$ cat src/rtl/regfile_seq_pkg.sv
// rtl/regfile_seq_pkg.sv - shared types and default widths for the register file sequencer
package regfile_seq_pkg;

    localparam int DATA_WIDTH_DEF  = 16;
    localparam int INDEX_WIDTH_DEF = 2;

    typedef enum logic [1:0] {
        OP_LOAD = 2'd0,
        OP_ADD  = 2'd1,
        OP_MOVE = 2'd2,
        OP_READ = 2'd3
    } op_t;

    typedef enum logic [2:0] {
        IDLE   = 3'd0,
        RD_SRC = 3'd1,
        RD_DST = 3'd2,
        WRITE  = 3'd3,
        RESP   = 3'd4
    } state_t;

endpackage

$ cat src/rtl/regfile_seq_alu.sv
// rtl/regfile_seq_alu.sv - write-data select for the sequencer
// REGFILE_SEQ_SATURATE_EN: ADD clamps to all-ones on overflow instead of wrapping.
module regfile_seq_alu
    import regfile_seq_pkg::*;
#(
    parameter int DATA_WIDTH = DATA_WIDTH_DEF
) (
    input  op_t                   op,
    input  logic [DATA_WIDTH-1:0] imm,
    input  logic [DATA_WIDTH-1:0] opnd_a,
    input  logic [DATA_WIDTH-1:0] opnd_b,
    output logic [DATA_WIDTH-1:0] result
);

`ifdef REGFILE_SEQ_SATURATE_EN
    logic [DATA_WIDTH:0] sum;
    assign sum = {1'b0, opnd_a} + {1'b0, opnd_b};
`endif

    always_comb begin
        result = '0;
        case (op)
            OP_LOAD: result = imm;
            OP_MOVE: result = opnd_a;
`ifdef REGFILE_SEQ_SATURATE_EN
            OP_ADD:  result = sum[DATA_WIDTH] ? {DATA_WIDTH{1'b1}} : sum[DATA_WIDTH-1:0];
`else
            OP_ADD:  result = opnd_a + opnd_b;
`endif
            default: result = '0;
        endcase
    end

endmodule

$ cat src/rtl/regfile_sequencer.sv
// rtl/regfile_sequencer.sv - command sequencer driving a 1R/1W register file
// REGFILE_SEQ_SATURATE_EN (see regfile_seq_alu) selects saturating ADD.
module regfile_sequencer
    import regfile_seq_pkg::*;
#(
    parameter int DATA_WIDTH  = DATA_WIDTH_DEF,
    parameter int INDEX_WIDTH = INDEX_WIDTH_DEF
) (
    input  logic                   clk,
    input  logic                   reset,
    input  logic                   cmd_valid,
    output logic                   cmd_ready,
    input  logic [1:0]             cmd_op,
    input  logic [INDEX_WIDTH-1:0] cmd_dst,
    input  logic [INDEX_WIDTH-1:0] cmd_src,
    input  logic [DATA_WIDTH-1:0]  cmd_imm,
    output logic                   resp_valid,
    input  logic                   resp_ready,
    output logic [DATA_WIDTH-1:0]  resp_data,
    output logic [INDEX_WIDTH-1:0] rf_read_index,
    input  logic [DATA_WIDTH-1:0]  rf_read_data,
    output logic [INDEX_WIDTH-1:0] rf_write_index,
    output logic                   rf_write_enable,
    output logic [DATA_WIDTH-1:0]  rf_write_data
);

    state_t                 state, state_next;
    op_t                    op_q;
    logic [INDEX_WIDTH-1:0] dst_q, src_q;
    logic [DATA_WIDTH-1:0]  imm_q, opnd_a, opnd_b, alu_result;
    logic                   accept;

    assign accept = cmd_valid && cmd_ready;

    always_ff @(posedge clk or negedge reset) begin
        if (!reset) state <= IDLE;
        else        state <= state_next;
    end

    always_comb begin
        state_next = state;
        case (state)
            IDLE: if (accept) begin
                state_next = (op_t'(cmd_op) == OP_LOAD) ? WRITE : RD_SRC;
            end
            RD_SRC: case (op_q)
                OP_ADD:  state_next = RD_DST;
                OP_READ: state_next = RESP;
                default: state_next = WRITE;
            endcase
            RD_DST:  state_next = WRITE;
            WRITE:   state_next = IDLE;
            RESP:    if (resp_ready) state_next = IDLE;
            default: state_next = IDLE;
        endcase
    end

    // Outputs are forced to zero outside their owning state so the register file sees clean idle ports.
    always_comb begin
        cmd_ready       = reset && (state == IDLE);
        resp_valid      = (state == RESP);
        resp_data       = (state == RESP) ? opnd_a : '0;
        rf_read_index   = '0;
        rf_write_enable = (state == WRITE);
        rf_write_index  = (state == WRITE) ? dst_q : '0;
        rf_write_data   = (state == WRITE) ? alu_result : '0;
        if (state == RD_SRC) rf_read_index = src_q;
        if (state == RD_DST) rf_read_index = dst_q;
    end

    always_ff @(posedge clk or negedge reset) begin
        if (!reset) begin
            op_q   <= OP_LOAD;
            dst_q  <= '0;
            src_q  <= '0;
            imm_q  <= '0;
            opnd_a <= '0;
            opnd_b <= '0;
        end else begin
            if (accept) begin
                op_q  <= op_t'(cmd_op);
                dst_q <= cmd_dst;
                src_q <= cmd_src;
                imm_q <= cmd_imm;
            end
            if (state == RD_SRC) opnd_a <= rf_read_data;
            if (state == RD_DST) opnd_b <= rf_read_data;
        end
    end

    regfile_seq_alu #(.DATA_WIDTH(DATA_WIDTH)) u_alu (
        .op     (op_q),
        .imm    (imm_q),
        .opnd_a (opnd_a),
        .opnd_b (opnd_b),
        .result (alu_result)
    );

endmodule
$ cat config.mk
export PLATFORM = asap7
export DESIGN_NAME = regfile_sequencer
export DESIGN_NICKNAME = d
export VERILOG_FILES = /design/src/rtl/regfile_seq_pkg.sv /design/src/rtl/regfile_seq_alu.sv /design/src/rtl/regfile_sequencer.sv
export SDC_FILE = /design/constraint.sdc
export NUM_CORES = 1
export LEC_CHECK = 0
export BUFFER_PORTS_ARGS = -buffer_cell BUFx2_ASAP7_75t_R
export CORE_MARGIN = 1.2
export CORE_UTILIZATION = 62
export CORNER = TC
export DETAILED_ROUTE_END_ITERATION = 8
export PLACE_DENSITY = 0.88
export SYNTH_ARGS = -nofsm -noshare
export SYNTH_HDL_FRONTEND = slang
export SYNTH_SLANG_ARGS = --single-unit
$ cat constraint.sdc
# times in ps, capacitances in fF
create_clock -name clk -period 1057 [get_ports clk]
set_input_delay 52.85 -clock clk [delete_from_list [all_inputs] [get_ports clk]]
set_output_delay 52.85 -clock clk [all_outputs]
set_load 1 [all_outputs]
**Word-level counts from Yosys, hierarchy flattened**

Index checks and enable logic that the tools add are counted.

- Register bits: 57
- Input port bits: 42
- Word-level logic and storage cells: 34
- Memory bits (writable): 0
- Memories: 0
- Output and inout port bits: 39
- Bits in latches: 0
- Bits in read-only memories: 0

- Order comparisons: 0
- Reductions and logical operators: 6
- Add/subtract/negate cells: 1
- Bitwise operators: 0
- Multiplexer cells: 11
- Divide/modulo/power cells: 0
- Shifts and indexed selects: 0
- Equality and inequality tests: 9
- $mul: 0

Operator list:

| kind | number |
|---|---|
| one-hot mux 16 bit (3 select lines) | 1 |
| 2-to-1 mux 16 bit | 2 |
| adder 16 bit | 1 |
| one-hot mux 3 bit (4 select lines) | 1 |
| 2-to-1 mux 2 bit | 4 |
| equality test 3 x 2 -> 1 bit, second input constant | 2 |
| 2-to-1 mux 3 bit | 2 |
| one-hot mux 3 bit (2 select lines) | 1 |
| equality test 2 bit, second input constant | 2 |
| zero test 2 bit | 2 |
| equality test 3 x 1 -> 1 bit, second input constant | 1 |
| equality test 3 bit, second input constant | 1 |
| zero test 3 bit | 1 |
| equality test 2 x 1 -> 1 bit, second input constant | 1 |
| logical AND 1 bit | 2 |
| != test 2 x 1 -> 1 bit, second input constant | 1 |
| != test 2 bit, second input constant | 1 |
| AND reduction 2 bit | 1 |

**Longest topological paths before layout**

Gate-level depths: netlist of run 1.

- Depth in word-level cells: 5
- Gate-level depth with buffers: 10
- Depth with buffers taken out: 9

**Hierarchy**

Synthesis of run 1 repeated with hierarchy kept, for this count alone.

- Cell total of the unflattened synthesis: 471
- Area total of the unflattened synthesis: 61.207 µm²

By module, submodules not included:

| module | instances | sequential area each (µm²) | area each (µm²) | cells an instance |
|---|---|---|---|---|
| regfile_sequencer | 1 | 21.608 | 41.568 | 298 |
| regfile_seq_alu | 1 | 0.000 | 19.639 | 173 |

**Worst setup path after synthesis of run 1**

Ideal clock, no wire load.

- Path kind: reg2out
- Start: reg opnd_a[1]
- End: out rf_write_data[8]
- Cell stages (with the launch flop): 10
- Path buffers: 0
- Data required time: 1004.2 ps
- Arrival time: 332.4 ps
- Setup slack: 671.8 ps
- Path through: DFFASRHQNx1 INVx1 FAx1 MAJx2 MAJx2 OA21x2 OA21x2 AND5x1 OR5x1 AND2x2

- Word-level cells in the longest chain between the ends: 3

RTL lines:

| element | line | RTL |
|---|---|---|
| start, declared | regfile_sequencer.sv:30 | `logic [DATA_WIDTH-1:0] imm_q, opnd_a, opnd_b, alu_result;` |
| start signal, assigned | regfile_sequencer.sv:86 | `if (state == RD_SRC) opnd_a <= rf_read_data;` |
| adder 16 bit | regfile_seq_alu.sv:28 | `OP_ADD: result = opnd_a + opnd_b;` |
| one-hot mux 16 bit (3 select lines) | regfile_seq_alu.sv:22 | `case (op)` |
| 2-to-1 mux 16 bit | regfile_sequencer.sv:66 | `rf_write_data = (state == WRITE) ? alu_result : '0;` |
| end, declared | regfile_sequencer.sv:24 | `output logic [DATA_WIDTH-1:0] rf_write_data` |

Every way passes these cells.

**Final worst setup path of run 1**

- Start: reg op_q[1]
- End: out rf_write_data[6]

- Word-level cells in the longest chain between the ends: 3
- Elaborated cells on any way between the ends: 5
- Those cells by class: 2 x eq/ne; 2 x mux; 1 x reduce/logical

RTL lines:

| element | line | RTL |
|---|---|---|
| start, declared | regfile_sequencer.sv:28 | `op_t op_q;` |
| start signal, assigned | regfile_sequencer.sv:81 | `op_q <= op_t'(cmd_op);` |
| equality test 2 x 1 -> 1 bit, or another cell as far along | regfile_seq_alu.sv:22 |  |
| one-hot mux 16 bit (3 select lines) (*) | regfile_seq_alu.sv:22 |  |
| 2-to-1 mux 16 bit (*) | regfile_sequencer.sv:66 |  |

Mark *: on every way between the ends. The rest lies on a longest branch, timed or not.

==> results of run 1 <==
## sequential cells by signal, summed over array words and instances, names as in the netlist
name / flops
state: 3
src_q: 2
opnd_a: 16
op_q: 2
dst_q: 2
imm_q: 16
opnd_b: 16
## through the flow
stage               hold slack (ps)  total power [mW]  std cells  util [%]
floorplan                      31.7             0.412        488         -
CTS                            4.58             0.477        617      73.9
global route                  0.261             0.495        617      73.9
finish                         5.69             0.478        617      73.9
detailed placement             77.3             0.432        602      72.3
global placement               76.8             0.426        602      72.3
## final cells by class
cell class | instances | share of cell area, %
timing repair buffer | 83 | 9.08
clock buffer | 14 | 2.11
tie | 57 | 3.71
tap | 70 | 3.04
sequential | 57 | 32.2
inverter | 20 | 1.30
multi-input combinational | 315 | 48.5
clock inverter | 1 | 0.109
## power by group
| group | total (mW) | internal, mW | switching [mW] |
|---|---|---|---|
| Sequential | 0.165 | 0.106 | 0.0594 |
| Combinational | 0.267 | 0.149 | 0.118 |
| Clock | 0.0458 | 0.0225 | 0.0233 |
| Total | 0.478 | 0.277 | 0.201 |
## cells by family after synthesis
logic type / count (synthesis)
compound gates: 116
xor+xnor: 30
fa+ha+maj: 15
buf+inv: 59
flops: 57
other cells: 1
simple gates: 154
## routing by layer
metal  up-vias  share of wire (%)  routed length, µm  GRT usage (%)
M6           0                  0                  0              0
M5           0                4.7                 54           3.38
M4          58                 11                126           3.36
M2        2230                 33                379           20.5
M1        1590                  -                  -              -
M3         282                 51                583           19.9
M7           -                  0                  0              0
## synth_stat cells
cell and count:
NOR2x1 75, AO21x1 62, DFFASRHQNx1 57, BUFx2 28
OR2x2 24, NAND2x1 21, INVx1 20, OA21x2 16
AO32x1 15, AND2x2 14, MAJx2 14, XOR2x2 13
XNOR2x1 12, BUFx3 10, OAI21x1 10, AND3x1 9
OA211x2 7, XNOR2x2 5, AND4x1 3, OR4x1 3
AND5x1 2, OR5x1 2, AOI21x1 1, AOI22x1 1
BUFx6f 1, FAx1 1, OA221x2 1, OA222x2 1
OA31x2 1, OAI22x1 1, OR3x1 1, TIEHIx1 1
## worst min path at each step
stage | startpoint | endpoint | slack, ps | cells past startpoint
6_report | cmd_imm[14] | imm_q[14] | 6 | 2
5_1_grt | cmd_imm[15] | imm_q[15] | 0.3 | 2
3_3_place_gp | dst_q[1] | dst_q[1] | 77 | 2
2_1_floorplan | reset | dst_q[0] | 32 | 0
3_5_place_dp | src_q[1] | src_q[1] | 77 | 2
4_1_cts | cmd_imm[14] | imm_q[14] | 5 | 2
## worst max-delay path, stage by stage (launching register included)
cell         delay (ps)
DFFASRHQNx1         135
INVx1               111
NAND2x1              66
OA21x2               34
NOR2x1                9
OA21x2               28
BUFx2                20
## placed cells by master (no fill, tap or decap), drive strengths merged, types with 15 or more instances in the layout
| master | count |
|---|---|
| BUF | 97 |
| NOR2 | 75 |
| AO21 | 62 |
| DFFASRHQN | 57 |
| TIEHI | 57 |
| OR2 | 24 |
| NAND2 | 21 |
| INV | 21 |
| XNOR2 | 17 |
| OA21 | 16 |
| AO32 | 15 |
==> qor.yml, run 1 <==
cts_tree: "done"
synthXorXnorAreaFrac_pct: 8.58
grt_pass1_wl_um: 1860
clkTransAtPathRegs_ps: 30
synth_top_cell_by_area: "DFFASRHQNx1"
pre_cts_ws_ps: 612
cp-endpoint: "rf_write_data[6]"
fin_ws_ps: 534
antennaDiodeCount: 0
r2r_start: "state[2]"
fmax_ghz: 1.91
period_needed_ps: 523
ant_nets: 0
clk_latency_ps: 62
startpoint: "op_q[1]"
wl_per_cell_um: 1.85
area_growth_pct: 15.5
place.gp.congestion: 0.534
crit_type: "reg2out"
leakage_nw: 46.7
htreeDepth: 3
reg2reg_depth: 5
clock_skew_ps: 5.70
postPlaceCellArea_um2: 65.6
final-seq-area_um2: 21.6
synth_comb_area_leader: "simple AND/OR/NAND/NOR gates"
rows: 35
worst-r2r-setup-slack_ps: 723
hold_viol: 0
grtUsageTotal_pct: 9.62
synthAdderAreaFrac_pct: 3.51
powerDensity_nw_per_um2: 7110
ys_warn_count: 1
start_util_pct: 64.0
fillers: 488
worst-path-max-fanout: 24
dieArea_um2: 146
multi_input_area_um2: 32.5
drt_iter0_drc: 68
arrival_ps: 471
cts_made_buffers: 9
firstDrtPassIters: 4
tightest_slew_ps: 197
port_buffers: 80
synthDistinctLibCells: 32
synth_area_um2: 58.1
cts_buffer_depth: 2
setup_viol: 0
vias: 4160
min_period_over_period_pct: 49.5
status: "finished clean"
grt_setup_unrepaired: "no"
synthTopCellsByArea: "DFFASRHQNx1 37%, NOR2x1 11%, AO21x1 9.3%, OR2x2 3.6%, XNOR2x1 3.6%"
wl_um: 1140
root_buffer: "BUFx2"
avgSynthCellArea_um2: 0.135
core-area_um2: 90.8
r2r-end: "state[0]"
synth.top_cell.area_share_pct: 37.2
drive_above_1_share_pct: 35.5
die_y_um: 12.1
numClockSinks: 57
maxCapViolations: 0
dieWidth_um: 12.1
yosysSeqAreaShare_pct: 37.2
synth_compound_area_share_pct: 20.3
slew_viol_final: 0
ys_ff_latch: 57
place_hpwl_um: 850
synthCells: 432
cts_setup_buffers: 0
synthSimpleGateAreaFrac_pct: 23.5
via_per_inst: 6.74
start_kind: "flip-flop"
grt_pass1_vias: 3987
drc: 0
ios: 81
hp-class: "in2reg"
postCtsHoldBufs: 0
postCtsResizedCells: 0
tns_ps: 0
maxSlewHeadroom_pct: 38.5
nNetsFinal: 586
grt_max_degree: 59
grt-ovfl-total: 0
cp-end-kind: "primary output"
crit_required_ps: 1004
final_cell_area_um2: 67.1
max-vdd-ir-drop_v: 0.00243
No activity file was read; power rests on OpenSTA's default activity.
==> run 2, diff against run 1 <==
--- a/config.mk
+++ b/config.mk
@@ -7,10 +7,10 @@
 export LEC_CHECK = 0
 export BUFFER_PORTS_ARGS = -buffer_cell BUFx2_ASAP7_75t_R
 export CORE_MARGIN = 1.2
-export CORE_UTILIZATION = 62
+export CORE_UTILIZATION = 57
 export CORNER = TC
 export DETAILED_ROUTE_END_ITERATION = 8
-export PLACE_DENSITY = 0.88
+export PLACE_DENSITY = 0.82
 export SYNTH_ARGS = -nofsm -noshare
 export SYNTH_HDL_FRONTEND = slang
 export SYNTH_SLANG_ARGS = --single-unit
==> constraint.sdc (replaced) <==
# times in ps, capacitances in fF
create_clock -name clk -period 497 [get_ports clk]
set_input_delay 24.85 -clock clk [delete_from_list [all_inputs] [get_ports clk]]
set_output_delay 24.85 -clock clk [all_outputs]
set_load 1 [all_outputs]
==> run 2 against run 1 <==
Routed wire length up 13%. Die area up 7.0%. Via count up 12%. First-iteration DRC count up 63%. Critical path type unchanged. Largest power group unchanged.
==> qor.yml, run 2 (synthesis gave the netlist of run 1 again) <==
dp.cells: 606  # was 602
setup_viol: 0  # unchanged
leakage_nw: 52.8  # was 46.7 nW
arrival_ps: 445  # was 471 ps
slowest_delay_ps: 90  # was 135 ps
wl_um: 1290  # was 1140 µm
via_per_inst: 6.63  # was 6.74
pre_cts_ws_ps: 97.9  # was 612 ps
max-vdd-ir-drop_v: 0.00506  # was 0.00243 V
htreeDepth: 3  # unchanged
switching_power_uw: 436  # was 201 µW
fmax_ghz: 2.13
die_y_um: 12.5  # was 12.1 µm
grt_pass1_wl_um: 2080  # was 1860 µm
hp-class: "in2async"  # was in2reg
reg_top3: "imm_q: 16 flops, opnd_a: 16 flops, opnd_b: 16 flops"  # unchanged
place_hpwl_um: 900  # was 850 µm
final-seq-area_um2: 21.6  # unchanged
ant_nets: 0  # unchanged
vias: 4652  # was 4160
postCtsResizedCells: 0  # unchanged
min_period_over_period_pct: 94.5
startpoint: "opnd_a[0]"  # was op_q[1]
clk_latency_ps: 60  # was 62 ps
area_growth_pct: 26.4  # was 15.5%
final_util_pct: 75.3  # was 73.9%
swShare_pct: 41.6  # was 42.0%
tns_ps: 0  # unchanged
fin_ws_ps: 27.1  # was 534 ps
core-area_um2: 97.6  # was 90.8 µm²
port_buffers: 80  # unchanged
powerDensity_nw_per_um2: 14300  # was 7110 nW/µm²
crit_chain: "NOR2x1, FAx1, MAJx2, MAJx2, OA21x2, OA21x2, AND5x1, OR5x1, AND2x2, BUFx2"  # was INVx1, NAND2x1, OA21x2, NOR2x1, OA21x2, BUFx2
final_common_cell: "BUFx2"  # unchanged
antennaDiodeCount: 0  # unchanged
firstDrtPassIters: 4  # unchanged
ios: 81  # unchanged
dieArea_um2: 156  # was 146 µm²
grt-ovfl-total: 0  # unchanged
layout_common_cells: "171 x BUFx2, 75 x NOR2x1, 62 x AO21x1"  # was 91 x BUFx2, 75 x NOR2x1, 62 x AO21x1
worst-path-max-fanout: 6  # was 24
start_util_pct: 59.5  # was 64.0%
r2r_start: "state[2]"  # unchanged
drc: 0  # unchanged
grt_pass1_vias: 4572  # was 3987
grt_setup_unrepaired: "no"  # unchanged
rows: 36  # was 35
nNetsFinal: 668  # was 586
dieWidth_um: 12.5  # was 12.1 µm
final-instance-count-excl-fill: 702  # was 617
root_buffer: "BUFx2"  # unchanged
fillers: 527  # was 488
crit_type: "reg2out"  # unchanged
maxCapViolations: 0  # unchanged
clock_skew_ps: 4.19  # was 5.70 ps
cts_made_buffers: 9  # unchanged
cts_tree: "done"  # unchanged
drt_iter0_drc: 111  # was 68
drive_above_1_share_pct: 44.0  # was 35.5%
numClockSinks: 57  # unchanged
maxSlewHeadroom_pct: 30.4  # was 38.5%
tightest_slew_ps: 223  # was 197 ps
grtUsageTotal_pct: 10.4  # was 9.62%
multi_input_area_um2: 32.5  # unchanged
p_comb_share_pct: 57.4  # was 55.9%
p_clk_share_pct: 10.4  # was 9.6%
clkTransAtPathRegs_ps: 31  # was 30 ps
crit_required_ps: 472  # was 1004 ps
power_frac_seq_pct: 32.1  # was 34.5%
start_kind: "flip-flop"  # unchanged
cp-end-kind: "primary output"  # unchanged
p_int_uw: 611  # was 277 µW
status: "finished clean"  # unchanged
period_needed_ps: 470
wl_per_cell_um: 1.83  # was 1.85 µm
grt_max_degree: 58  # was 59
place.gp.congestion: 0.540  # was 0.534
cts_buffer_depth: 2  # unchanged
hold_viol: 0  # unchanged
crit_slowest_cell: "DFFASRHQNx1"  # unchanged
slew_viol_final: 0  # unchanged
-- run 2: cell count changes in the layout (fill, tap and decap cells not counted) --
cell,previous run,this run
INVx3,1,0
BUFx8,0,2
BUFx2,91,171
BUFx3,3,5
-- run 2: worst max-delay path: cells and delay by family (launching register included) --
family | cells | cell delay, ps
compound gates | 2 | 58
simple gates | 4 | 117
fa+ha+maj | 3 | 97
flops | 1 | 90
buf+inv | 1 | 21
-- run 2: cell type report --
class / count / share of cell area [%]
clock buffer: 16 / 2.40
inverter: 20 / 1.19
multi-input combinational: 315 / 44.3
sequential: 57 / 29.4
tap: 72 / 2.86
tie: 57 / 3.39
timing repair buffer: 165 / 16.5
-- run 2: what timing repair did --
action,4_1_cts,5_1_grt
hold buffers,77,3
endpoints found under the hold margin,55,3
setup buffers,0,0
-- run 2: metrics by stage --
step,hold WS [ps],instance area [µm²],total power [mW]
after CTS,0.257,73.2,1.04
after global placement,49.4,65.9,0.914
after detailed placement,49.6,65.9,0.924
after global routing,7.65,73.5,1.09
after floorplan,3.69,60.6,0.876
final,5.51,73.5,1.05
-- run 2: per-layer routing --
| layer | wire, µm | vias up | track usage (%) |
|---|---|---|---|
| M6 | 0 | 0 | 0 |
| M5 | 41 | 0 | 2.61 |
| M3 | 687 | 332 | 23.0 |
| M7 | 0 | - | 0 |
| M4 | 154 | 57 | 3.28 |
| M1 | - | 1752 | - |
| M2 | 404 | 2511 | 21.5 |
-- run 2: final timing paths --
| path | endpoint | slack (ps) | depth (start not counted) |
|---|---|---|---|
| worst max-delay path | rf_write_data[8] | 27 | 10 |
| worst min-delay path | opnd_b[4] | 6 | 2 |
| worst max register to register | state[0] | 154 | 5 |
| worst min register to register | src_q[0] | 78 | 2 |
| max in group asynchronous | opnd_a[15] | 440 | 2 |
| min in group clk | imm_q[15] | 10 | 4 |
-- run 2: power by group through the flow --
stage	Combinational [mW]	Sequential, mW	Clock, mW
after floorplan	0.591	0.285	0
after global placement	0.576	0.337	0
after detailed placement	0.585	0.340	0
after CTS	0.596	0.336	0.110
after global routing	0.628	0.343	0.114
final	0.601	0.337	0.109
==> run 3, diff against run 2 <==
--- a/config.mk
+++ b/config.mk
@@ -5,12 +5,16 @@
 export SDC_FILE = /design/constraint.sdc
 export NUM_CORES = 1
 export LEC_CHECK = 0
+export ABC_AREA = 1
 export BUFFER_PORTS_ARGS = -buffer_cell BUFx2_ASAP7_75t_R
+export CAP_MARGIN = 20
+export CELL_PAD_IN_SITES_DETAIL_PLACEMENT = 1
+export CELL_PAD_IN_SITES_GLOBAL_PLACEMENT = 2
 export CORE_MARGIN = 1.2
-export CORE_UTILIZATION = 57
+export CORE_UTILIZATION = 38
 export CORNER = TC
 export DETAILED_ROUTE_END_ITERATION = 8
-export PLACE_DENSITY = 0.82
+export PLACE_DENSITY_LB_ADDON = 0.1
 export SYNTH_ARGS = -nofsm -noshare
 export SYNTH_HDL_FRONTEND = slang
 export SYNTH_SLANG_ARGS = --single-unit
==> run 3 against run 2 <==
The flow now finishes with violations (hold timing). Combinational power increased by 34%. First-iteration DRC count decreased by 2.7%. Final cell count increased by 15%. Sequential share of layout area decreased by 3.1 points.
==> qor.yml, run 3 <==
dieArea_um2: 244  # was 156 µm²
ys_warn_count: 1  # unchanged
synth.top_cell.area_share_pct: 32.5  # was 37.2%
fin_ws_ps: 59.6  # was 27.1 ps
tightest_slew_ps: 209  # was 223 ps
final-instance-count-excl-fill: 807  # was 702
reg_top3: "imm_q: 16 flops, opnd_a: 16 flops, opnd_b: 16 flops"  # unchanged
layout_common_cells: "153 x BUFx2, 57 x INVx1, 57 x DFFASRHQNx1, 57 x TIEHIx1, 56 x NOR2x1"  # was 171 x BUFx2, 75 x NOR2x1, 62 x AO21x1
nNetsFinal: 749  # was 668
use_m4_pct: 2.78  # was 3.28%
grt_setup_unrepaired: "no"  # unchanged
arrival_ps: 413  # was 445 ps
cpMostUsedCell: "NAND2x1"
final_common_cell: "BUFx2"  # unchanged
core-area_um2: 171  # was 97.6 µm²
dp.cells: 719  # was 606
max-vdd-ir-drop_v: 0.00255  # was 0.00506 V
die_y_um: 15.6  # was 12.5 µm
ys_ff_latch: 57  # unchanged
root_buffer: "BUFx4"  # was BUFx2
clock_skew_ps: 3.59  # was 4.19 ps
avgSynthCellArea_um2: 0.129  # was 0.135 µm²
antennaDiodeCount: 0  # unchanged
wl_um: 1720  # was 1290 µm
firstDrtPassIters: 3  # was 4
drive_above_1_share_pct: 39.1  # was 44.0%
synthCells: 514  # was 432
synth_area_um2: 66.6  # was 58.1 µm²
pre_cts_ws_ps: 130  # was 97.9 ps
slowest_delay_ps: 85  # was 90 ps
powerDensity_nw_per_um2: 15100  # was 14300 nW/µm²
grtUsageTotal_pct: 8.80  # was 10.4%
start_kind: "flip-flop"  # unchanged
ant_nets: 0  # unchanged
use_m3_pct: 16.6  # was 23.0%
cp-end-kind: "primary output"  # unchanged
synth_top_cell_by_area: "DFFASRHQNx1"  # unchanged
crit_slowest_cell: "DFFASRHQNx1"  # unchanged
area_growth_pct: 23.4  # was 26.4%
numClockSinks: 57  # unchanged
use_m2_pct: 21.3  # was 21.5%
drt_iter0_drc: 108  # was 111
leakage_nw: 58.4  # was 52.8 nW
postCtsResizedCells: 0  # unchanged
worst-path-max-fanout: 5  # was 6
grt_pass1_wl_um: 2690  # was 2080 µm
reg2reg_depth: 5  # unchanged
cts_setup_buffers: 0  # unchanged
cts_made_buffers: 9  # unchanged
cts_tree: "done"  # unchanged
start_util_pct: 39.0  # was 59.5%
hold_slack_ps: -1.00  # was 5.51 ps
final_cell_area_um2: 82.1  # was 73.5 µm²
yosysSeqAreaShare_pct: 32.5  # was 37.2%
fillers: 1243  # was 527
ios: 81  # unchanged
period_needed_ps: 437  # was 470 ps
port_buffers: 80  # unchanged
grt_pass1_vias: 5192  # was 4572
synthTopCellsByArea: "DFFASRHQNx1 32%, AOI21x1 8.2%, NOR2x1 7.4%, AO21x1 6.0%, NAND2x1 5.5%"  # was DFFASRHQNx1 37%, NOR2x1 11%, AO21x1 9.3%, OR2x2 3.6%, XNOR2x1 3.6%
hold_viol: 3  # was 0
wl_per_cell_um: 2.13  # was 1.83 µm
tns_ps: 0  # unchanged
slew_viol_final: 0  # unchanged
vias: 5210  # was 4652
drc: 0  # unchanged
clk_latency_ps: 63  # was 60 ps
cts_buffer_depth: 2  # unchanged
status: "finished, violations left"  # was finished clean
drt-m2-wl_um: 737  # was 404 µm
via_per_inst: 6.46  # was 6.63
violations: "hold timing"
maxCapViolations: 0  # unchanged
crit_chain: "INVx1, FAx1, NOR2x1, NAND2x1, NAND2x2, AO21x1, XOR2x1, NAND2x1, AOI21x1, BUFx2"  # was NOR2x1, FAx1, MAJx2, MAJx2, OA21x2, OA21x2, AND5x1, OR5x1, AND2x2, BUFx2
hp-class: "in2async"  # unchanged
min_period_over_period_pct: 88.0  # was 94.5%
htreeDepth: 3  # unchanged
postCtsHoldBufs: 72  # was 77
postPlaceCellArea_um2: 75.1  # was 65.9 µm²
rows: 48  # was 36
place.gp.congestion: 0.572  # was 0.540
crit_type: "reg2out"  # unchanged
grt-ovfl-total: 0  # unchanged
crit_required_ps: 472  # about the same
clkTransAtPathRegs_ps: 22  # was 31 ps
yosys-top-cells-count: "57 x DFFASRHQNx1, 57 x INVx1, 56 x NOR2x1, 47 x AOI21x1, 46 x AO21x1"  # was 75 x NOR2x1, 62 x AO21x1, 57 x DFFASRHQNx1, 28 x BUFx2, 24 x OR2x2
wl_m3_um: 779  # was 687 µm
synthDistinctLibCells: 33  # was 32
dieWidth_um: 15.6  # was 12.5 µm
wl_m4_um: 142  # was 154 µm
fmax_ghz: 2.29  # was 2.13 GHz
setup_viol: 0  # unchanged
maxSlewHeadroom_pct: 34.8  # was 30.4%
grt-busiest-layer: "M2"  # was M3
place_hpwl_um: 1330  # was 900 µm
synth-main-ff-cell: "DFFASRHQNx1"  # unchanged
grt_max_degree: 58  # unchanged
synth_async_sr_flop_share_pct: 100  # unchanged
[run 3: changes by cell type after synthesis, sizes merged, moves of 16 or more]
cell,change
INV,+38
AO21,-16
OAI21,+20
AOI21,+46
OR2,-22
NAND2,+34
[run 3: metrics by stage]
step	total power, mW	util, %
after floorplan	1.04	-
after global placement	1.12	44.0
after detailed placement	1.13	44.0
after CTS	1.25	48.1
after global routing	1.30	48.1
final	1.24	48.1
[run 3: worst paths after layout]
kind	from	to	slack, ps
worst max register to register	state[2]	state[1]	163
worst max-delay path	opnd_a[1]	rf_write_data[8]	60
worst min-delay path	reset	opnd_b[3]	-1
worst min register to register	src_q[1]	src_q[1]	69
max in group asynchronous	reset	opnd_b[13]	435
min in group clk	cmd_valid	dst_q[1]	6
[run 3: where the power goes]
group / leakage, nW / internal, mW / switching, mW
clock network: 2.23 / 0.0591 / 0.0553
registers: 9.97 / 0.228 / 0.0944
logic: 46.2 / 0.341 / 0.466
[run 3: critical path: cells and delay by family, from the launching register on]
kind,cells,cell delay (ps)
xor+xnor,1,27
buf+inv,2,62
fa+ha+maj,1,38
flops,1,85
compound gates,2,44
simple gates,4,91
[run 3: area by class of cell]
class / instances / area, µm² / share of cell area (%)
tap: 96 / 2.80 / 3.41
sequential: 57 / 21.6 / 26.3
clock inverter: 3 / 0.262 / 0.320
multi-input combinational: 367 / 39.4 / 48.0
tie: 57 / 2.49 / 3.04
timing repair buffer: 156 / 11.4 / 13.9
inverter: 58 / 2.55 / 3.11
clock buffer: 13 / 1.55 / 1.88
[run 3: metal layers]
layer	up-vias	share of wire [%]
M7	-	0
M3	241	45
M1	2001	-
M2	2913	43
M6	0	0
M4	55	8.3
M5	0	3.2
[run 3: logic make-up after synthesis]
kind of cell    synth area share (%)
flops                           32.5
fa+ha+maj                       1.29
compound gates                  26.9
xor+xnor                        6.07
other cells                   0.0657
simple gates                    25.0
buf+inv                         8.21
